This design was run with a modified .lib file in place of the original IHP SG13G2 PDK's. Gate delays, capacitances and power were changed (see the excerpt below), so these are not the results of the original IHP SG13G2. The PDK's .lef, .gds and wire RC files are unchanged.

$ cat src/rtl/dm_hart_status_fsm.sv
// Debug-module side of the hart run-control handshake for a single hart.
// Drives GO/RESUME flags and reports abstract-command status and errors.
module dm_hart_status_fsm #(
  parameter int unsigned TimeoutCycles = 1024
) (
  input  logic       clk_i,
  input  logic       rst_ni,
  input  logic       wr_halted_en_i,
  input  logic       wr_going_en_i,
  input  logic       wr_resuming_en_i,
  input  logic       wr_exception_en_i,
  input  logic       clear_resumeack_i,
  input  logic       cmd_valid_i,
  input  logic       resumereq_i,
  output logic       halted_o,
  output logic       resumeack_o,
  output logic       cmdbusy_o,
  output logic       go_o,
  output logic       resume_o,
  output logic       cmderror_valid_o,
  output logic [2:0] cmderror_o
);

  localparam int unsigned CntW =
    (TimeoutCycles > 0) ? $clog2(TimeoutCycles + 1) : 1;
  localparam bit TmoEn = (TimeoutCycles != 0);
  localparam logic [CntW-1:0] TmoLast = CntW'(TimeoutCycles - 1);
  localparam logic [CntW-1:0] TmoMax  = CntW'(TimeoutCycles);

  localparam logic [2:0] ErrException  = 3'd3;
  localparam logic [2:0] ErrHaltResume = 3'd4;
  localparam logic [2:0] ErrOther      = 3'd7;

  typedef enum logic [1:0] {
    IDLE,
    GO,
    EXEC,
    RESUME
  } state_e;

  state_e          state_q, state_d;
  logic [CntW-1:0] cnt_q, cnt_d;
  logic            halted_q, halted_d;
  logic            rack_q, rack_d;
  logic            errv_q, errv_d;
  logic [2:0]      err_q, err_d;
  logic            rack_clr;
  logic            tmo;
  logic            busy;

  assign busy = (state_q == GO) || (state_q == EXEC);
  assign tmo  = TmoEn && (cnt_q == TmoLast);

  always_comb begin
    state_d  = state_q;
    cnt_d    = cnt_q;
    errv_d   = 1'b0;
    err_d    = err_q;
    rack_clr = clear_resumeack_i;

    if (busy && TmoEn && (cnt_q != TmoMax)) begin
      cnt_d = cnt_q + 1'b1;
    end

    unique case (state_q)
      IDLE: begin
        if (cmd_valid_i) begin
          if (halted_q) begin
            state_d = GO;
            cnt_d   = '0;
          end else begin
            errv_d = 1'b1;
            err_d  = ErrHaltResume;
          end
        end else if (resumereq_i && halted_q) begin
          state_d  = RESUME;
          rack_clr = 1'b1;
        end
      end
      // A timeout beats a late going strobe so the command cannot hang.
      GO: begin
        if (tmo) begin
          state_d = IDLE;
          errv_d  = 1'b1;
          err_d   = ErrOther;
        end else if (wr_going_en_i) begin
          state_d = EXEC;
        end
      end
      EXEC: begin
        if (wr_exception_en_i) begin
          state_d = IDLE;
          errv_d  = 1'b1;
          err_d   = ErrException;
        end else if (wr_halted_en_i) begin
          state_d = IDLE;
        end else if (tmo) begin
          state_d = IDLE;
          errv_d  = 1'b1;
          err_d   = ErrOther;
        end
      end
      RESUME: begin
        if (wr_resuming_en_i) begin
          state_d = IDLE;
        end
      end
      default: state_d = IDLE;
    endcase

    halted_d = wr_halted_en_i ? 1'b1 :
               wr_resuming_en_i ? 1'b0 : halted_q;
    rack_d   = wr_resuming_en_i ? 1'b1 :
               rack_clr ? 1'b0 : rack_q;
  end

  always_ff @(posedge clk_i or negedge rst_ni) begin
    if (!rst_ni) begin
      state_q  <= IDLE;
      cnt_q    <= '0;
      halted_q <= 1'b0;
      rack_q   <= 1'b0;
      errv_q   <= 1'b0;
      err_q    <= 3'd0;
    end else begin
      state_q  <= state_d;
      cnt_q    <= cnt_d;
      halted_q <= halted_d;
      rack_q   <= rack_d;
      errv_q   <= errv_d;
      err_q    <= err_d;
    end
  end

  assign halted_o         = halted_q;
  assign resumeack_o      = rack_q;
  assign cmdbusy_o        = busy;
  assign go_o             = (state_q == GO);
  assign resume_o         = (state_q == RESUME);
  assign cmderror_valid_o = errv_q;
  assign cmderror_o       = err_q;

endmodule

$ cat config.mk
export PLATFORM = ihp-sg13g2
export DESIGN_NAME = dm_hart_status_fsm
export DESIGN_NICKNAME = d
export VERILOG_FILES = /design/src/rtl/dm_hart_status_fsm.sv
export SDC_FILE = /design/constraint.sdc
export NUM_CORES = 1
export LEC_CHECK = 0
export ABC_CLOCK_PERIOD_IN_PS = 2140
export BUFFER_PORTS_ARGS = -buffer_cell sg13g2_buf_1
export CAP_MARGIN = 40
export CORE_MARGIN = 20
export CORE_UTILIZATION = 50
export DETAILED_ROUTE_END_ITERATION = 6
export GPL_TIMING_DRIVEN = 1
export LIB_FILES = /design/modified/sg13g2_stdcell_typ_1p20V_25C.lib
export PLACE_DENSITY = 0.76
export SETUP_SLACK_MARGIN = 0.3
export SYNTH_ARGS = -nofsm -noshare
export SYNTH_HDL_FRONTEND = slang
export SYNTH_SLANG_ARGS = --single-unit
$ cat constraint.sdc
create_clock -name clk_i -period 2.14 [get_ports clk_i]
set_clock_uncertainty 0.1 [all_clocks]
set_input_delay 0.214 -clock clk_i [delete_from_list [all_inputs] [get_ports clk_i]]
set_output_delay 0.214 -clock clk_i [all_outputs]
set_load 0.02 [all_outputs]
$ cat ihp-sg13g2_excerpts/config.mk
# Some lines of ihp-sg13g2/config.mk
# The design's config.mk overrides what is set with ?=.
export DONT_USE_CELLS += \
sg13g2_lgcp_1 \
sg13g2_sighold \
sg13g2_slgcp_1 \
sg13g2_dfrbp_2
export MIN_ROUTING_LAYER    ?= Metal2
export MAX_ROUTING_LAYER    ?= Metal5
$ cat ihp-sg13g2_excerpts/tech.lef
# Some lines of ihp-sg13g2/lef/sg13g2_tech.lef
LAYER Metal1
  TYPE ROUTING ;
  DIRECTION HORIZONTAL ;
  PITCH 0.42 ;
  WIDTH 0.16 ;
END Metal1
LAYER Metal2
  TYPE ROUTING ;
  DIRECTION VERTICAL ;
  PITCH 0.48 ;
  WIDTH 0.20 ;
END Metal2
LAYER Metal3
  TYPE ROUTING ;
  DIRECTION HORIZONTAL ;
  PITCH 0.42 ;
  WIDTH 0.20 ;
END Metal3
LAYER Metal4
  TYPE ROUTING ;
  DIRECTION VERTICAL ;
  PITCH 0.48 ;
  WIDTH 0.20 ;
END Metal4
LAYER Metal5
  TYPE ROUTING ;
  DIRECTION HORIZONTAL ;
  PITCH 0.42 ;
  WIDTH 0.20 ;
END Metal5
# Some lines of ihp-sg13g2/lef/sg13g2_stdcell.lef
SITE CoreSite
  CLASS CORE ;
  SIZE 0.48 BY 3.78 ;
END CoreSite
$ cat ihp-sg13g2_excerpts/setRC.tcl
# Some lines of ihp-sg13g2/setRC.tcl
# kohm/um and pF/um, for estimates until the routed wires are extracted.
set_layer_rc -layer Metal2 -resistance 2.53519E-03 -capacitance 1.69121E-04
set_layer_rc -layer Metal3 -resistance 1.54329E-03 -capacitance 1.82832E-04
set_layer_rc -layer Metal4 -resistance 6.31424E-04 -capacitance 1.66454E-04
set_layer_rc -layer Metal5 -resistance 6.84051E-04 -capacitance 8.57431E-05
set_wire_rc -signal -resistance 2.07259E-03 -capacitance 1.73072E-04
set_wire_rc -clock -resistance 2.48603E-03 -capacitance 1.44812E-04
$ cat ihp-sg13g2_excerpts/modified/cells.lib
/* modified .lib (not the original values) */
/* Excerpt of the modified library that the flow read. Cells: for some kinds of gate, the type with
   the most instances after synthesis of the first run. It also covers part of the worst setup path
   after synthesis of the first run. Some of that path's arcs have their delay table, with only the
   index points near the path's slews and loads. Where several tables fit an arc's edges, the
   slowest sets its delay; tables that set no delay on this path are left out. The other tables are
   samples, cut to their first index points. Other cells, attributes and tables are omitted. */
/* /design/modified/sg13g2_stdcell_typ_1p20V_25C.lib (modified) */
library (sg13g2_stdcell_typ_1p20V_25C) {
  delay_model : table_lookup;
  capacitive_load_unit (1,pf);
  leakage_power_unit : "1pW";
  time_unit : "1ns";
  voltage_unit : "1V";
  input_threshold_pct_fall : 50;
  input_threshold_pct_rise : 50;
  nom_voltage : 1.2;
  output_threshold_pct_fall : 50;
  output_threshold_pct_rise : 50;
  slew_lower_threshold_pct_fall : 20;
  slew_lower_threshold_pct_rise : 20;
  slew_upper_threshold_pct_fall : 80;
  slew_upper_threshold_pct_rise : 80;
  power_lut_template (POWER_7x7ds1) {
    variable_1 : input_transition_time;
    variable_2 : total_output_net_capacitance;
  }
  lu_table_template (TIMING_DELAY_7x7ds1) {
    variable_1 : input_net_transition;
    variable_2 : total_output_net_capacitance;
  }
  power_lut_template (passive_POWER_7x1ds1) {
    variable_1 : input_transition_time;
  }
  cell (sg13g2_a21oi_1) {
    area : 9.072;
    cell_leakage_power : 100.74;
    pin (Y) {
      direction : "output";
      function : "!((A1*A2)+B1)";
      timing () {
        related_pin : "A1";
        timing_sense : negative_unate;
        timing_type : combinational;
        cell_rise (TIMING_DELAY_7x7ds1) {
          index_1 ("0.0186, 0.0966");
          index_2 ("0.001, 0.0234, 0.039");
          values ( \
            "0.0342444, 0.130453, 0.196177", \
            "0.0530329, 0.154148, 0.220182" \
          );
        }
      }
    }
    pin (A1) {
      direction : "input";
      capacitance : 0.00235086;
      rise_capacitance : 0.00232902;
      fall_capacitance : 0.0023727;
    }
    pin (A2) {
      direction : "input";
      capacitance : 0.0023786;
      rise_capacitance : 0.00241474;
      fall_capacitance : 0.00234246;
    }
    pin (B1) {
      direction : "input";
      capacitance : 0.00224507;
      rise_capacitance : 0.00230006;
      fall_capacitance : 0.00219008;
    }
  }
  cell (sg13g2_and3_1) {
    area : 12.7008;
    cell_leakage_power : 126.129;
    pin (X) {
      direction : "output";
      function : "(A*B*C)";
      timing () {
        related_pin : "B";
        timing_sense : positive_unate;
        timing_type : combinational;
        cell_rise (TIMING_DELAY_7x7ds1) {
          index_1 ("0.0186, 0.0966");
          index_2 ("0.001, 0.0234");
          values ( \
            "0.0931585, 0.164098", \
            "0.121994, 0.193611" \
          );
        }
      }
    }
    pin (A) {
      direction : "input";
      capacitance : 0.0019525;
      rise_capacitance : 0.00194702;
      fall_capacitance : 0.00195798;
    }
    pin (B) {
      direction : "input";
      capacitance : 0.0019361;
      rise_capacitance : 0.00196853;
      fall_capacitance : 0.00190366;
    }
    pin (C) {
      direction : "input";
      capacitance : 0.00194231;
      rise_capacitance : 0.00198399;
      fall_capacitance : 0.00190063;
    }
  }
  cell (sg13g2_buf_1) {
    area : 7.2576;
    cell_leakage_power : 77.2219;
    pin (X) {
      direction : "output";
      function : "A";
    }
    pin (A) {
      direction : "input";
      capacitance : 0.00167491;
      rise_capacitance : 0.00169662;
      fall_capacitance : 0.0016532;
    }
  }
  cell (sg13g2_buf_8) {
    area : 23.5872;
    pin (X) {
      direction : "output";
      function : "A";
      timing () {
        related_pin : "A";
        timing_sense : positive_unate;
        timing_type : combinational;
        cell_fall (TIMING_DELAY_7x7ds1) {
          index_1 ("0.0186, 0.0966");
          index_2 ("0.001, 0.1872");
          values ( \
            "0.0750186, 0.153015", \
            "0.119236, 0.198672" \
          );
        }
      }
    }
    pin (A) {
      direction : "input";
      capacitance : 0.00633868;
      rise_capacitance : 0.00644455;
      fall_capacitance : 0.00623281;
    }
  }
  cell (sg13g2_dfrbpq_1) {
    area : 48.9888;
    cell_leakage_power : 239.943;
    pin (Q) {
      direction : "output";
      function : "IQ";
      timing () {
        related_pin : "CLK";
        timing_sense : non_unate;
        timing_type : rising_edge;
        cell_fall (TIMING_DELAY_7x7ds1) {
          index_1 ("0.0186, 0.0966");
          index_2 ("0.001, 0.0234");
          values ( \
            "0.172799, 0.234212", \
            "0.214921, 0.276475" \
          );
        }
      }
    }
    pin (CLK) {
      direction : "input";
      capacitance : 0.00274198;
      rise_capacitance : 0.00293966;
      fall_capacitance : 0.00251136;
      internal_power () {
        rise_power (passive_POWER_7x1ds1) {
          index_1 ("0.0186, 0.0966");
          values ( \
            "0.0118201, 0.0114067" \
          );
        }
      }
    }
    pin (D) {
      direction : "input";
      capacitance : 0.00140542;
      rise_capacitance : 0.00139543;
      fall_capacitance : 0.00141542;
    }
    pin (RESET_B) {
      direction : "input";
      capacitance : 0.00503579;
      rise_capacitance : 0.00504562;
      fall_capacitance : 0.0050276;
    }
    ff (IQ,IQN) {
      clear : "RESET_B'";
      clocked_on : "CLK";
      next_state : "D";
    }
  }
  cell (sg13g2_inv_1) {
    area : 5.4432;
    cell_leakage_power : 28.9815;
    pin (Y) {
      direction : "output";
      function : "!(A)";
    }
    pin (A) {
      direction : "input";
      capacitance : 0.00306817;
      rise_capacitance : 0.00312354;
      fall_capacitance : 0.00301281;
    }
  }
  cell (sg13g2_inv_4) {
    area : 10.8864;
    pin (Y) {
      direction : "output";
      function : "!(A)";
      timing () {
        related_pin : "A";
        timing_sense : negative_unate;
        timing_type : combinational;
        cell_rise (TIMING_DELAY_7x7ds1) {
          index_1 ("0.0966, 0.174, 0.3294");
          index_2 ("0.001, 0.0936");
          values ( \
            "0.0251635, 0.102727", \
            "0.0307564, 0.129875", \
            "0.0372231, 0.171876" \
          );
        }
      }
    }
    pin (A) {
      direction : "input";
      capacitance : 0.0120066;
      rise_capacitance : 0.0122219;
      fall_capacitance : 0.0117912;
    }
  }
  cell (sg13g2_mux2_1) {
    area : 18.144;
    cell_leakage_power : 137.95;
    pin (X) {
      direction : "output";
      function : "(!S*A0)+(S*A1)";
      timing () {
        related_pin : "S";
        timing_sense : negative_unate;
        timing_type : combinational;
        when : "(A0 * !A1)";
        cell_rise (TIMING_DELAY_7x7ds1) {
          index_1 ("0.0186, 0.0966");
          index_2 ("0.001, 0.0234, 0.039");
          values ( \
            "0.120184, 0.192196, 0.237626", \
            "0.154818, 0.226937, 0.272382" \
          );
        }
      }
    }
    pin (A0) {
      direction : "input";
      capacitance : 0.00283616;
      rise_capacitance : 0.00287947;
      fall_capacitance : 0.00279284;
    }
    pin (A1) {
      direction : "input";
      capacitance : 0.0029423;
      rise_capacitance : 0.00298544;
      fall_capacitance : 0.00289917;
    }
    pin (S) {
      direction : "input";
      capacitance : 0.00515132;
      rise_capacitance : 0.00519852;
      fall_capacitance : 0.00510411;
    }
  }
  cell (sg13g2_nand3_1) {
    area : 9.072;
    pin (Y) {
      direction : "output";
      function : "!(A*B*C)";
      timing () {
        related_pin : "B";
        timing_sense : negative_unate;
        timing_type : combinational;
        cell_fall (TIMING_DELAY_7x7ds1) {
          index_1 ("0.0186, 0.0966");
          index_2 ("0.001, 0.0234");
          values ( \
            "0.0415855, 0.147142", \
            "0.0618547, 0.173991" \
          );
        }
      }
    }
    pin (A) {
      direction : "input";
      capacitance : 0.00270698;
      rise_capacitance : 0.0027408;
      fall_capacitance : 0.00267317;
    }
    pin (B) {
      direction : "input";
      capacitance : 0.00282892;
      rise_capacitance : 0.00292802;
      fall_capacitance : 0.00272983;
    }
    pin (C) {
      direction : "input";
      capacitance : 0.00280042;
      rise_capacitance : 0.00291423;
      fall_capacitance : 0.0026866;
    }
  }
  cell (sg13g2_nand4_1) {
    area : 10.8864;
    cell_leakage_power : 90.6561;
    pin (Y) {
      direction : "output";
      function : "!(A*B*C*D)";
    }
    pin (A) {
      direction : "input";
      capacitance : 0.00269877;
      rise_capacitance : 0.00272832;
      fall_capacitance : 0.00266921;
    }
    pin (B) {
      direction : "input";
      capacitance : 0.00282972;
      rise_capacitance : 0.00292056;
      fall_capacitance : 0.00273887;
    }
    pin (C) {
      direction : "input";
      capacitance : 0.00284733;
      rise_capacitance : 0.00295011;
      fall_capacitance : 0.00274454;
    }
    pin (D) {
      direction : "input";
      capacitance : 0.00281938;
      rise_capacitance : 0.00293399;
      fall_capacitance : 0.00270477;
    }
  }
  cell (sg13g2_nor2_1) {
    area : 7.2576;
    cell_leakage_power : 75.4604;
    pin (Y) {
      direction : "output";
      function : "!(A+B)";
      timing () {
        related_pin : "A";
        timing_sense : negative_unate;
        timing_type : combinational;
        cell_rise (TIMING_DELAY_7x7ds1) {
          index_1 ("0.0186, 0.0966");
          index_2 ("0.001, 0.0234");
          values ( \
            "0.0318804, 0.131417", \
            "0.0498641, 0.15507" \
          );
        }
      }
      internal_power () {
        related_pin : "B";
        rise_power (POWER_7x7ds1) {
          index_1 ("0.0186, 0.0966, 0.174");
          index_2 ("0.001, 0.0234");
          values ( \
            "0.00322055, 0.00382292", \
            "0.00310027, 0.00345773", \
            "0.00332244, 0.00342583" \
          );
        }
      }
    }
    pin (A) {
      direction : "input";
      capacitance : 0.00325353;
      rise_capacitance : 0.00322303;
      fall_capacitance : 0.00328402;
    }
    pin (B) {
      direction : "input";
      capacitance : 0.00312339;
      rise_capacitance : 0.00320226;
      fall_capacitance : 0.00304451;
    }
  }
  cell (sg13g2_o21ai_1) {
    area : 9.072;
    cell_leakage_power : 82.316;
    pin (Y) {
      direction : "output";
      function : "!((A1+A2)*B1)";
      timing () {
        related_pin : "A1";
        timing_sense : negative_unate;
        timing_type : combinational;
        cell_rise (TIMING_DELAY_7x7ds1) {
          index_1 ("0.0186, 0.0966");
          index_2 ("0.001, 0.0234");
          values ( \
            "0.0614942, 0.205737", \
            "0.0877204, 0.235549" \
          );
        }
      }
      internal_power () {
        related_pin : "B1";
        rise_power (POWER_7x7ds1) {
          index_1 ("0.0186, 0.0966, 0.174");
          index_2 ("0.001, 0.0234, 0.039");
          values ( \
            "0.00289992, 0.00377931, 0.00376626", \
            "0.0026373, 0.00337515, 0.00344188", \
            "0.0028912, 0.00312745, 0.00336094" \
          );
        }
      }
    }
    pin (A1) {
      direction : "input";
      capacitance : 0.00289953;
      rise_capacitance : 0.00297919;
      fall_capacitance : 0.00281987;
    }
    pin (A2) {
      direction : "input";
      capacitance : 0.00287292;
      rise_capacitance : 0.00303368;
      fall_capacitance : 0.00271215;
    }
    pin (B1) {
      direction : "input";
      capacitance : 0.00276028;
      rise_capacitance : 0.00283767;
      fall_capacitance : 0.00268289;
    }
  }
  cell (sg13g2_or3_1) {
    area : 12.7008;
    cell_leakage_power : 120.704;
    pin (X) {
      direction : "output";
      function : "(A+B+C)";
      timing () {
        related_pin : "A";
        timing_sense : positive_unate;
        timing_type : combinational;
        cell_rise (TIMING_DELAY_7x7ds1) {
          index_1 ("0.0186, 0.0966");
          index_2 ("0.001, 0.0234, 0.039");
          values ( \
            "0.0484173, 0.0991478, 0.13193", \
            "0.0790815, 0.130108, 0.16286" \
          );
        }
      }
    }
    pin (A) {
      direction : "input";
      capacitance : 0.002698;
      rise_capacitance : 0.002709;
      fall_capacitance : 0.00268701;
    }
    pin (B) {
      direction : "input";
      capacitance : 0.00262874;
      rise_capacitance : 0.00266696;
      fall_capacitance : 0.00259052;
    }
    pin (C) {
      direction : "input";
      capacitance : 0.0024992;
      rise_capacitance : 0.00259937;
      fall_capacitance : 0.00239905;
    }
  }
  cell (sg13g2_xnor2_1) {
    area : 14.5152;
    cell_leakage_power : 89.5928;
    pin (Y) {
      direction : "output";
      function : "!(A^B)";
      timing () {
        related_pin : "B";
        timing_sense : positive_unate;
        timing_type : combinational;
        when : "A";
        cell_fall (TIMING_DELAY_7x7ds1) {
          index_1 ("0.0186, 0.0966");
          index_2 ("0.001, 0.0234");
          values ( \
            "0.0892055, 0.202356", \
            "0.128908, 0.24505" \
          );
        }
      }
    }
    pin (A) {
      direction : "input";
      capacitance : 0.00567801;
      rise_capacitance : 0.00571153;
      fall_capacitance : 0.00564449;
    }
    pin (B) {
      direction : "input";
      capacitance : 0.00513919;
      rise_capacitance : 0.00516071;
      fall_capacitance : 0.00511768;
    }
  }
}
# results with the modified .lib
== The excerpt's cells in the synthesized netlist of the first run ==
Cells by type
  dfrbpq_1: count 19, area 930.8 sq um
  nor2_1: count 11, area 79.8 sq um
  o21ai_1: count 9, area 81.6 sq um
  a21oi_1: count 7, area 63.5 sq um
  nand4_1: count 6, area 65.3 sq um
  buf_1: count 6, area 43.5 sq um
  nand3_1: count 5, area 45.4 sq um
  xnor2_1: count 4, area 58.1 sq um
  inv_1: count 4, area 21.8 sq um
  and3_1: count 3, area 38.1 sq um
  mux2_1: count 2, area 36.3 sq um
  buf_8: count 1, area 23.6 sq um
  or3_1: count 1, area 12.7 sq um
  inv_4: count 1, area 10.9 sq um
  types not in the excerpt (12): count 40, area 426.3 sq um
  total: count 119, area 1937.7 sq um

== Slew, load and delay along the worst setup path after synthesis of the first run ==
No wires, ideal clock.
Start of the path
  path kind: register to register
  launch clock arrival: 0.0000 ns
Arc by arc
  dfrbpq_1: pins CLK to Q, transitions rise to fall, slew at the input 0.0000 ns, load capacitance 0.0062 pF, cell delay 0.1771 ns
  buf_8: pins A to X, transitions fall to fall, slew at the input 0.0330 ns, load capacitance 0.0209 pF, cell delay 0.0916 ns
  xnor2_1: pins B to Y, transitions fall to fall, slew at the input 0.0285 ns, load capacitance 0.0210 pF, cell delay 0.1956 ns
  inv_4: pins A to Y, transitions fall to rise, slew at the input 0.1745 ns, load capacitance 0.0424 pF, cell delay 0.0751 ns
  and3_1: pins B to X, transitions rise to rise, slew at the input 0.0613 ns, load capacitance 0.0081 pF, cell delay 0.1315 ns
  nand3_1: pins B to Y, transitions rise to fall, slew at the input 0.0505 ns, load capacitance 0.0051 pF, cell delay 0.0697 ns
  mux2_1: pins S to X, transitions fall to rise, slew at the input 0.0591 ns, load capacitance 0.0014 pF, cell delay 0.1394 ns
End of the path
  data arrival time: 0.8800 ns
  data required time: 1.9077 ns
  path slack: 1.0276 ns

# results with the modified .lib
==> qor.txt, run 1 <==
DRT
-------------------------------------------------------------------------------------------------
WL final                                                                                  3230 um
Detail-routed via count per cell                                                             6.43
Via count                                                                                     926
Drt first-iter violations                                                                      44
Routed length per placed instance                                                         22.4 um
DRT Metal2 WL                                                                             1710 um
Remaining routing DRC violations                                                                0
Routed wire length on Metal4                                                                97 um
Uppermost layer routed                                                                     Metal4
Antenna viol nets, final                                                                        0
Total length of routed Metal3 wires                                                       1420 um
Detailed Routing Iterations Pass 1                                                              4

STA
-------------------------------------------------------------------------------------------------
Worst relative slew slack                                                                   87.3%
Final setup violation count                                                                     0
Final count of hold timing violations                                                           0
Final slew viol count                                                                           0
Min Hold Slack                                                                          0.0581 ns
Sum Neg Setup Slack                                                                          0 ns
Slew at the pin with the worst max-slew slack                                            0.318 ns
Setup repair after global routing missed its margin                                         false
Final critical-path share of the clock period                                               66.3%
Pins over their fanout limit                                                                    0
Achievable Freq                                                                           705 MHz
Final critical-path required period                                                       1.42 ns

FINAL LAYOUT
-------------------------------------------------------------------------------------------------
Area taken by multi-input logic gates                                                   907 sq um
Proportion of layout cells with a drive suffix above 1                                      5.56%
Register cell area after layout                                                         931 sq um
Number of antenna repair diodes                                                                 0
Filler cell count in the final layout                                                         199
Final cell count without fillers                                                              144
Layout Cell Area excl Fill                                                           0.00212 sq mm
Signed area change from the synthesized netlist to the final layout                         9.36%
Number of nets in the finished design                                                         154

POWER AND IR DROP
-------------------------------------------------------------------------------------------------
Leakage power                                                                             68.1 nW
Switching portion of total power                                                            26.9%
Cell internal power dissipation                                                            911 uW
Proportion of power drawn by the clock network                                              11.9%
Proportion of power drawn by flip-flops and latches                                         55.1%
Sw power                                                                                   335 uW
Max VDD drop                                                                              4.42 mV
Pwr per Cell Area                                                                     588 mW/mm^2
Fraction of power consumed by combinational cells                                           33.0%

CRITICAL PATH
-------------------------------------------------------------------------------------------------
R2r setup slk                                                                             0.89 ns
Worst R2R End                                                                        cnt_q[9]$_DFF_PN0_
Crit path required time                                                                   1.83 ns
Crit path arrival time                                                                    1.10 ns
Nature of the critical path endpoint                                                   output pin
Worst-path fanout max                                                                           8
Source of the worst register-to-register timing path                                 state_q[1]$_DFFE_PN0P_
Launching element type of the critical path                                             flip-flop
Type of the worst setup path                                                         flip-flop to output pin
Number of cell instances on the worst register-to-register path                                 6

DIE
-------------------------------------------------------------------------------------------------
Standard cell core area                                                              0.00351 sq mm
Total I/O pin count                                                                            18
Die Outline Area                                                                     0.0105 sq mm
Num rows                                                                                       15
Height of the die                                                                          102 um
Starting density of the core                                                                55.2%
Die W                                                                                      102 um
# Taps                                                                                          0

WORST HOLD PATH
-------------------------------------------------------------------------------------------------
Launch instance of the worst min-delay path                                          wr_resuming_en_i
Hold Crit Class                                                                      input pin to flip-flop
Number of cells traversed by the worst hold path                                                2
Worst Hold Path EP                                                                   halted_o$_DFFE_PN0P_

PLACE
-------------------------------------------------------------------------------------------------
Post-DP HPWL                                                                              2530 um
Count of buffers from port buffering                                                           17
Weighted congestion at the end of routability-driven global placement                       0.494
Placed cell count                                                                             138
Post-Place Cell Area                                                                 0.00206 sq mm

GLOBAL ROUTING
-------------------------------------------------------------------------------------------------
Wire length of the first global-routing pass                                              5460 um
Final global-route overflow total                                                               0
Number of global-route vias before repair                                                     932
Overall track demand over capacity in global routing                                        4.76%
Maximum number of pins on one net before global-route repair                                    9
Antenna violations before repair                                                                0

CTS
-------------------------------------------------------------------------------------------------
Cts hold-fix bufs                                                                               0
Insertion delay to the later sink of the worst-skew pair                                  0.23 ns
Reg clk slew, reported paths                                                              0.07 ns
Post-CTS Setup Repair Bufs                                                                      0
Root Buffer                                                                          sg13g2_buf_2
Number of buffers created by CTS                                                                5
Maximum clock path buffer count                                                                 2
CTS sink cnt                                                                                   19
PostCTS Resize Cnt                                                                              0
H-tree depth                                                                                    2
CTS tree                                                                                    built

YOSYS
-------------------------------------------------------------------------------------------------
Number of synthesized register bits                                                            19
Post-synthesis instance area                                                         0.00194 sq mm
Number of warning messages in the yosys log                                                     1
Number of distinct library cell variants in the gate-level netlist after synthesis             26
Sequential share of the synthesized area                                                    48.0%
Post-synthesis area per instance                                                       16.3 sq um
Most used flip-flop cell after synthesis                                             sg13g2_dfrbpq_1
Synth Net Count                                                                               128
Synthesized instance count                                                                    119

STATUS
-------------------------------------------------------------------------------------------------
Outcome                                                                              finished clean

RUN
-------------------------------------------------------------------------------------------------
Number of maximum-capacitance constraint violations                                             0

==> synthesized netlist by cell type (4+ instances only) <==
master           count  area, sq um
sg13g2_nand4_1       6         65.3
sg13g2_nand3b_1      5         63.5
sg13g2_xnor2_1       4         58.1
sg13g2_nor2b_1       9         81.6
sg13g2_dfrbpq_1     19          931
sg13g2_nor2_1       11         79.8
sg13g2_buf_1         6         43.5
sg13g2_nor4_1        4         43.5
sg13g2_o21ai_1       9         81.6
sg13g2_a21oi_1       7         63.5
sg13g2_nor3_1        7         63.5
sg13g2_nand3_1       5         45.4
sg13g2_inv_1         4         21.8
sg13g2_nand2b_1      4         36.3
==> power by group through the flow <==
stage               Sequential (mW)  Clock (mW)  Combinational [mW]
finish                        0.687       0.148               0.411
global route                  0.692       0.164               0.457
CTS                           0.686       0.152               0.416
detailed placement            0.697           0               0.413
global placement              0.692           0               0.406
floorplan                     0.704           0               0.306
==> placed cells by master (no fill, tap or decap) <==
master	count
sg13g2_xor2_1	3
sg13g2_and2_1	2
sg13g2_buf_2	5
sg13g2_xnor2_1	4
sg13g2_or3_1	1
sg13g2_a22oi_1	1
sg13g2_nand4_1	6
sg13g2_a21oi_1	7
sg13g2_buf_1	26
sg13g2_o21ai_1	9
sg13g2_nor4_2	1
sg13g2_nand3b_1	5
sg13g2_buf_4	1
sg13g2_nand3_1	5
sg13g2_a221oi_1	1
sg13g2_and3_1	3
sg13g2_nor4_1	4
sg13g2_nor2_1	11
sg13g2_inv_1	4
sg13g2_mux2_1	2
sg13g2_dfrbpq_1	19
sg13g2_nor3_1	7
sg13g2_nand2_1	2
sg13g2_nor2b_1	9
sg13g2_nand2b_1	4
sg13g2_and4_1	1
sg13g2_inv_4	1
==> worst max-delay path, cell delays in order, from the launching register on <==
cell	delay, ns
sg13g2_dfrbpq_1	0.22
sg13g2_buf_1	0.17
sg13g2_buf_1	0.23
sg13g2_nor2b_1	0.11
sg13g2_buf_1	0.15
==> through the flow <==
| step | power, mW | util [%] | worst slack [ns] |
|---|---|---|---|
| 2_1_floorplan | 1.01 | - | 1.03 |
| 3_3_place_gp | 1.10 | 58.7 | 0.924 |
| 3_5_place_dp | 1.11 | 58.7 | 0.935 |
| 4_1_cts | 1.25 | 60.4 | 0.709 |
| 5_1_grt | 1.31 | 60.4 | 0.591 |
| 6_report | 1.25 | 60.4 | 0.721 |
==> final cells by class <==
type	count	area share, %
clock buffers	6	2.83
inverters	5	1.54
multi-input cells	88	42.8
flip-flops and latches	19	43.9
repair buffers	26	8.90
==> sequential cells by signal, summed over array words and instances (netlist names) <==
register	flops
cnt_q	11
cmderror_o	3
state_q	2
cmderror_valid_o	1
halted_o	1
resumeack_o	1
==> how the worst max path moves through the flow <==
stage | from | end | slack, ns | depth (start not counted)
floorplan | state_q[0]$_DFFE_PN0P_ | cnt_q[9]$_DFF_PN0_ | 1.03 | 6
global placement | state_q[0]$_DFFE_PN0P_ | cnt_q[3]$_DFF_PN0_ | 0.92 | 4
detailed placement | state_q[0]$_DFFE_PN0P_ | cnt_q[8]$_DFF_PN0_ | 0.93 | 4
CTS | state_q[0]$_DFFE_PN0P_ | go_o | 0.71 | 4
global route | state_q[0]$_DFFE_PN0P_ | go_o | 0.59 | 4
finish | state_q[0]$_DFFE_PN0P_ | go_o | 0.72 | 4
==> per-layer routing <==
layer	GRT usage [%]	up-vias
Metal3	7.28	25
Metal4	0	0
Metal1	-	482
Metal5	0	-
Metal2	12.4	419
==> kinds of logic after synthesis <==
| group | share of synthesized area [%] |
|---|---|
| xor+xnor | 5.24 |
| mux | 1.87 |
| buf+inv | 5.15 |
| flops | 48.0 |
| compound gates | 8.80 |
| simple gates | 30.9 |
(Power assumes the default switching activity.)
==> run 2, diff against run 1 <==
- ABC_CLOCK_PERIOD_IN_PS: 2140 -> 1500
- clock period: 2.14 -> 1.5 ns (I/O delays scaled with it)
# results with the modified .lib
==> qor.txt, run 2 (same netlist as run 1, synthesis figures left out) <==
STATUS
------------------------------------------------------------------------------------
Outcome                                                                 finished clean   unchanged

CTS
------------------------------------------------------------------------------------
Reg clk slew, reported paths                                                 0.07 ns   about the same
H-tree depth                                                                       2   unchanged
Root Buffer                                                             sg13g2_buf_2   unchanged
CTS tree                                                                       built   unchanged
CTS sink cnt                                                                      19   unchanged
Maximum clock path buffer count                                                    2   unchanged
Insertion delay to the later sink of the worst-skew pair                     0.22 ns   was 0.23 ns
Number of buffers created by CTS                                                   5   unchanged

PLACE
------------------------------------------------------------------------------------
Post-Place Cell Area                                                    0.00206 sq mm   unchanged
Weighted congestion at the end of routability-driven global placement          0.495   was 0.494
Post-DP HPWL                                                                 2640 um   was 2530 um
Count of buffers from port buffering                                              17   unchanged

DRT
------------------------------------------------------------------------------------
Detailed Routing Iterations Pass 1                                                 4   unchanged
WL final                                                                     3460 um   was 3230 um
Antenna viol nets, final                                                           0   unchanged
Routed length per placed instance                                            22.8 um   was 22.4 um
Detail-routed via count per cell                                                6.19   was 6.43
Via count                                                                        941   was 926
Remaining routing DRC violations                                                   0   unchanged
Drt first-iter violations                                                         58   was 44

CRITICAL PATH
------------------------------------------------------------------------------------
Worst-path fanout max                                                              7   was 8
Worst path slowest cell                                                 sg13g2_dfrbpq_2   was sg13g2_buf_1
Critical-path cell list                                                 xnor2_1 -> inv_4 -> buf_8 -> buf_8   was buf_1 -> buf_1 -> nor2b_1 -> buf_1
Type of the worst setup path                                            flip-flop to output pin   unchanged
Cell family with most CP delay                                            flip-flops   was buffers and inverters
Maximum cell stage delay along the critical path                             0.24 ns   was 0.23 ns
Cell type with the highest occurrence count on the critical path        sg13g2_buf_8   was sg13g2_buf_1
Crit path arrival time                                                       0.91 ns   was 1.10 ns
Number of cell instances on the worst register-to-register path                    6   unchanged
R2r setup slk                                                                0.35 ns   was 0.89 ns
Crit path required time                                                      1.25 ns   was 1.83 ns
Source of the worst register-to-register timing path                    state_q[1]$_DFFE_PN0P_   unchanged
Worst R2R End                                                           cnt_q[9]$_DFF_PN0_   unchanged
Launching element type of the critical path                                flip-flop   unchanged
Worst Path Buf+Inv                                                                 3   unchanged
Nature of the critical path endpoint                                      output pin   unchanged

DIE
------------------------------------------------------------------------------------
Total I/O pin count                                                               18   unchanged
Height of the die                                                             102 um   unchanged
Standard cell core area                                                 0.00351 sq mm   unchanged
Die W                                                                         102 um   unchanged
Starting density of the core                                                   55.2%   unchanged
Num rows                                                                          15   unchanged
Die Outline Area                                                        0.0105 sq mm   unchanged
# Taps                                                                             0   unchanged

FINAL LAYOUT
------------------------------------------------------------------------------------
Number of antenna repair diodes                                                    0   unchanged
Largest register by flop count                                                 cnt_q   unchanged
Max FFs per register                                                              11   unchanged
Filler cell count in the final layout                                            186   was 199
Layout Cell Area excl Fill                                              0.00224 sq mm   was 0.00212 sq mm
Proportion of layout cells with a drive suffix above 1                         10.5%   was 5.56%
Most used cells in the layout excluding fill and tap cells              sg13g2_buf_1, sg13g2_dfrbpq_1, sg13g2_nor2_1, sg13g2_nor2b_1, sg13g2_o21ai_1   unchanged
Number of nets in the finished design                                            162   was 154
Leading cell type in the layout, fill and taps excluded                 sg13g2_buf_1   unchanged
Signed area change from the synthesized netlist to the final layout            15.5%   was 9.36%
Finished Core Util                                                             63.8%   was 60.4%

POWER AND IR DROP
------------------------------------------------------------------------------------
Fraction of power consumed by combinational cells                              38.3%   was 33.0%
Leakage power                                                                64.3 nW   was 68.1 nW
Pwr per Cell Area                                                        869 mW/mm^2   was 588 mW/mm^2
Switching portion of total power                                               26.1%   was 26.9%
Proportion of power drawn by flip-flops and latches                            50.8%   was 55.1%
Cell internal power dissipation                                              1.44 mW   was 911 uW
Proportion of power drawn by the clock network                                 10.9%   was 11.9%
Sw power                                                                      509 uW   was 335 uW
Overall Power                                                                1.95 mW   was 1.25 mW
Max VDD drop                                                                 4.97 mV   was 4.42 mV

RUN
------------------------------------------------------------------------------------
Number of maximum-capacitance constraint violations                                0   unchanged

GLOBAL ROUTING
------------------------------------------------------------------------------------
Overall track demand over capacity in global routing                           4.78%   was 4.76%
Antenna violations before repair                                                   0   unchanged
Final global-route overflow total                                                  0   unchanged
Wire length of the first global-routing pass                                 5460 um   unchanged
Maximum number of pins on one net before global-route repair                       9   unchanged
Number of global-route vias before repair                                        900   was 932

STA
------------------------------------------------------------------------------------
Setup repair after global routing missed its margin                             true   was false
Min Hold Slack                                                             0.0191 ns   was 0.0581 ns
Achievable Freq                                                              866 MHz
Sum Neg Setup Slack                                                             0 ns   unchanged
Final critical-path share of the clock period                                  77.0%
Slew at the pin with the worst max-slew slack                               0.226 ns   was 0.318 ns
Final critical-path required period                                          1.16 ns
Final slew viol count                                                              0   unchanged
Worst relative slew slack                                                      91.0%   was 87.3%
Final count of hold timing violations                                              0   unchanged
Final setup violation count                                                        0   unchanged
Pins over their fanout limit                                                       0   unchanged

WORST HOLD PATH
------------------------------------------------------------------------------------
Launch instance of the worst min-delay path                             clear_resumeack_i   was wr_resuming_en_i
Hold Crit Class                                                         input pin to flip-flop   unchanged
Number of cells traversed by the worst hold path                                   3   was 2
Worst Hold Path EP                                                      resumeack_o$_DFFE_PN0P_   was halted_o$_DFFE_PN0P_

-- run 2: how the worst max path moves through the flow --
stage / cells past startpoint / end / from
floorplan: 6 / cnt_q[9]$_DFF_PN0_ / state_q[0]$_DFFE_PN0P_
global placement: 6 / cnt_q[2]$_DFF_PN0_ / state_q[1]$_DFFE_PN0P_
detailed placement: 6 / cnt_q[2]$_DFF_PN0_ / state_q[1]$_DFFE_PN0P_
CTS: 5 / cmderror_o[2]$_DFFE_PN0P_ / state_q[0]$_DFFE_PN0P_
global route: 4 / cmdbusy_o / state_q[1]$_DFFE_PN0P_
finish: 4 / cmdbusy_o / state_q[1]$_DFFE_PN0P_
-- run 2: metal layers --
layer   vias up  wire [um]  track usage, %
Metal1      499          -               -
Metal2      414       1800            12.4
Metal3       28       1510            7.39
Metal4        0        148               0
Metal5        -          0               0
-- run 2: per-stage QoR --
stage	setup slack (ns)	instances
3_5_place_dp	0.279	138
4_1_cts	0.313	148
6_report	0.345	152
2_1_floorplan	0.388	119
5_1_grt	0.271	152
3_3_place_gp	0.346	138
-- run 2: area by class of cell --
| cell class | instances | area, sq um | share of cell area, % |
|---|---|---|---|
| Inverter | 5 | 32.7 | 1.46 |
| Timing Repair Buffer | 34 | 283 | 12.6 |
| Clock buffer | 6 | 59.9 | 2.67 |
| Multi-Input combinational cell | 88 | 929 | 41.5 |
| Sequential cell | 19 | 934 | 41.7 |
-- run 2: worst register-to-register path, stage delays in order, from the launching register on --
cell             delay (ns)
sg13g2_dfrbpq_2        0.24
sg13g2_xnor2_1         0.19
sg13g2_inv_4           0.04
sg13g2_buf_1           0.09
sg13g2_and3_1          0.13
sg13g2_nand3_1         0.08
sg13g2_mux2_1          0.16
-- run 2: power groups by stage --
stage               combinational [mW]  sequential, mW  clock [mW]
floorplan                        0.437            1.00           0
global route                     0.807           0.998       0.234
global placement                 0.567           0.999           0
detailed placement               0.580            1.01           0
finish                           0.746           0.988       0.212
CTS                              0.690           0.986       0.218
-- run 2: repair_timing --
action,4_1_cts,5_1_grt
hold endpoints to repair,0,0
hold buffers,0,0
pin swaps,1,2
setup buffers,4,4
endpoints found under the setup margin,6,10
resized for setup,6,5
==> run 3, diff against run 2 <==
- ABC_CLOCK_PERIOD_IN_PS: 1500 -> 1100
- clock period: 1.5 -> 1.1 ns (I/O delays scaled with it)
# results with the modified .lib
==> qor.txt, run 3 (same netlist as run 1, synthesis figures left out) <==
CRITICAL PATH
------------------------------------------------------------------------------------
Type of the worst setup path                                            flip-flop to flip-flop   was flip-flop to output pin
Number of cell instances on the worst register-to-register path                    7   was 6
Nature of the critical path endpoint                                       flip-flop   was output pin
Critical-path cell list                                                 buf_1 -> buf_8 -> nor4_2 -> buf_2 -> buf_8 -> nor2_1 -> mux2_1   was xnor2_1 -> inv_4 -> buf_8 -> buf_8
Cell type with the highest occurrence count on the critical path        sg13g2_buf_8   unchanged
Setup crit start                                                        state_q[1]$_DFFE_PN0P_   unchanged
R2r setup slk                                                               -0.03 ns   was 0.35 ns
Source of the worst register-to-register timing path                    state_q[1]$_DFFE_PN0P_   unchanged
Critical path endpoint                                                  cnt_q[9]$_DFF_PN0_   was cmdbusy_o
Worst path slowest cell                                                 sg13g2_dfrbpq_2   unchanged
Launching element type of the critical path                                flip-flop   unchanged
Crit path required time                                                      1.10 ns   was 1.25 ns
Worst R2R End                                                           cnt_q[9]$_DFF_PN0_   unchanged
Crit path arrival time                                                       1.14 ns   was 0.91 ns
Maximum cell stage delay along the critical path                             0.24 ns   about the same
Worst-path fanout max                                                              6   was 7

DIE
------------------------------------------------------------------------------------
Height of the die                                                             102 um   unchanged
Total I/O pin count                                                               18   unchanged
Starting density of the core                                                   55.2%   unchanged
Die W                                                                         102 um   unchanged
Standard cell core area                                                 0.00351 sq mm   unchanged
# Taps                                                                             0   unchanged
Num rows                                                                          15   unchanged
Die Outline Area                                                        0.0105 sq mm   unchanged

WORST HOLD PATH
------------------------------------------------------------------------------------
Hold Crit Class                                                         input pin to flip-flop   unchanged

POWER AND IR DROP
------------------------------------------------------------------------------------
Fraction of power consumed by combinational cells                              51.0%   was 38.3%
Cell internal power dissipation                                              2.57 mW   was 1.44 mW
Max VDD drop                                                                 15.0 mV   was 4.97 mV
Switching portion of total power                                               25.3%   was 26.1%
Pwr per Cell Area                                                       1180 mW/mm^2   was 869 mW/mm^2
Sw power                                                                      872 uW   was 509 uW
Overall Power                                                                3.44 mW   was 1.95 mW
Leakage power                                                                48.9 nW   was 64.3 nW
Proportion of power drawn by flip-flops and latches                            39.6%   was 50.8%
Proportion of power drawn by the clock network                                  9.3%   was 10.9%

PLACE
------------------------------------------------------------------------------------
Weighted congestion at the end of routability-driven global placement          0.523   was 0.495
Placed cell count                                                                146   was 138
Count of buffers from port buffering                                              17   unchanged
Worst setup timing slack at the placement stage                            0.0236 ns   was 0.279 ns
Post-DP HPWL                                                                 2640 um   about the same

GLOBAL ROUTING
------------------------------------------------------------------------------------
Maximum number of pins on one net before global-route repair                       8   was 9
Antenna violations before repair                                                   0   unchanged
Final global-route overflow total                                                  0   unchanged
Number of global-route vias before repair                                       1091   was 900
Wire length of the first global-routing pass                                 6680 um   was 5460 um
Overall track demand over capacity in global routing                           5.81%   was 4.78%

FINAL LAYOUT
------------------------------------------------------------------------------------
Number of antenna repair diodes                                                    0   unchanged
Filler cell count in the final layout                                            101   was 186
Largest register by flop count                                                 cnt_q   unchanged
Most used cells in the layout excluding fill and tap cells              sg13g2_buf_1, sg13g2_buf_8, sg13g2_dfrbpq_2, sg13g2_nor2_1, sg13g2_buf_2   was sg13g2_buf_1, sg13g2_dfrbpq_1, sg13g2_nor2_1, sg13g2_nor2b_1, sg13g2_o21ai_1
Max FFs per register                                                              11   unchanged
Number of nets in the finished design                                            199   was 162
Signed area change from the synthesized netlist to the final layout            51.1%   was 15.5%
Leading cell type in the layout, fill and taps excluded                 sg13g2_buf_1   unchanged
Finished Core Util                                                             83.4%   was 63.8%
Proportion of layout cells with a drive suffix above 1                         29.3%   was 10.5%
Final cell count without fillers                                                 191   was 152

DRT
------------------------------------------------------------------------------------
Antenna viol nets, final                                                           0   unchanged
Drt first-iter violations                                                         91   was 58
Routed wire length on Metal4                                                  405 um   was 148 um
Detail-routed via count per cell                                                6.18   was 6.19
Detailed Routing Iterations Pass 1                                                 4   unchanged
Routed length per placed instance                                            25.0 um   was 22.8 um
Remaining routing DRC violations                                                   0   unchanged
Total length of routed Metal3 wires                                          1760 um   was 1510 um
Via count                                                                       1181   was 941
DRT Metal2 WL                                                                2600 um   was 1800 um
WL final                                                                     4770 um   was 3460 um

STA
------------------------------------------------------------------------------------
Worst relative slew slack                                                      90.6%   was 91.0%
Achievable Freq                                                              882 MHz
Final setup violation count                                                        4   was 0
Final Worst Setup Slack                                                   -0.0333 ns   was 0.345 ns
Pins over their fanout limit                                                       0   unchanged
Final slew viol count                                                              0   unchanged
Final count of hold timing violations                                              0   unchanged
Slew at the pin with the worst max-slew slack                               0.235 ns   was 0.226 ns
Setup repair after global routing missed its margin                             true   unchanged
Final critical-path share of the clock period                                   103%
Final critical-path required period                                          1.13 ns

CTS
------------------------------------------------------------------------------------
Insertion delay to the later sink of the worst-skew pair                     0.23 ns   was 0.22 ns
Reg clk slew, reported paths                                                 0.07 ns   about the same
CTS sink cnt                                                                      19   unchanged
CTS tree                                                                       built   unchanged
H-tree depth                                                                       2   unchanged
Maximum clock path buffer count                                                    2   unchanged
Number of buffers created by CTS                                                   5   unchanged
Root Buffer                                                             sg13g2_buf_2   unchanged
Cts hold-fix bufs                                                                  4   was 0

STATUS
------------------------------------------------------------------------------------
Outcome                                                                 finished with violations   was finished clean
Violated checks                                                         setup timing

RUN
------------------------------------------------------------------------------------
Number of maximum-capacitance constraint violations                                0   unchanged

-- run 3: cell types whose count changed in the layout (fill, tap and decap cells not counted), sizes merged --
| cell | delta |
|---|---|
| dlygate4sd2 | +1 |
| buf | +35 |
| dlygate4sd3 | +3 |
-- run 3: worst max-delay path, delay by kind of cell (launching register included) --
family | cells | cell delay [ns]
flip-flops | 1 | 0.24
buffers and inverters | 4 | 0.41
AND/OR/NAND/NOR | 2 | 0.14
multiplexers | 1 | 0.11
-- run 3: layout make-up --
cell class	count	area, sq um	share of cell area (%)
multi-input cells	88	996	34.0
clock buffers	8	74.4	2.54
inverters	5	32.7	1.12
repair buffers	71	875	29.9
flip-flops and latches	19	951	32.5
-- run 3: worst min path at each step --
| stage | start | endpoint | slack (ns) | cells past startpoint |
|---|---|---|---|---|
| after floorplan | wr_exception_en_i | cmderror_o[2]$_DFFE_PN0P_ | 0.08 | 1 |
| after global placement | cmderror_o[1]$_DFFE_PN0P_ | cmderror_o[1]$_DFFE_PN0P_ | 0.18 | 2 |
| after detailed placement | cmderror_o[1]$_DFFE_PN0P_ | cmderror_o[1]$_DFFE_PN0P_ | 0.19 | 2 |
| after CTS | wr_resuming_en_i | state_q[1]$_DFFE_PN0P_ | -0.006 | 4 |
| after global routing | wr_exception_en_i | cmderror_valid_o$_DFF_PN0_ | 0.007 | 3 |
| final | wr_exception_en_i | cmderror_valid_o$_DFF_PN0_ | 0.02 | 3 |
-- run 3: layer usage --
layer / vias to the layer above / GRT usage [%] / share of wire, %
Metal2: 538 / 15.4 / 55
Metal4: 0 / 0.966 / 8.5
Metal5: - / 0 / 0
Metal3: 65 / 8.04 / 37
Metal1: 578 / - / -
-- run 3: through the flow --
stage / hold slack (ns) / instance area, sq um / setup TNS (ns)
5_1_grt: 0.00725 / 2930 / -0.571
6_report: 0.0209 / 2930 / -0.0769
3_3_place_gp: 0.185 / 2130 / 0
4_1_cts: -0.00618 / 2710 / 0
2_1_floorplan: 0.0807 / 1980 / -0.00756
3_5_place_dp: 0.192 / 2130 / 0
-- run 3: timing repair --
| item | 4_1_cts | 5_1_grt |
|---|---|---|
| resized for setup | 45 | 19 |
| pin swaps | 20 | 8 |
| setup buffers | 19 | 14 |
| hold endpoints to repair | 4 | 1 |
| setup endpoints to repair | 26 | 28 |
-- run 3: power groups by stage --
| stage | Combinational, mW | Sequential [mW] | Clock (mW) |
|---|---|---|---|
| 3_5_place_dp | 0.855 | 1.34 | 0 |
| 3_3_place_gp | 0.832 | 1.34 | 0 |
| 6_report | 1.76 | 1.37 | 0.321 |
| 4_1_cts | 1.39 | 1.36 | 0.325 |
| 5_1_grt | 1.86 | 1.37 | 0.352 |
| 2_1_floorplan | 0.628 | 1.37 | 0 |
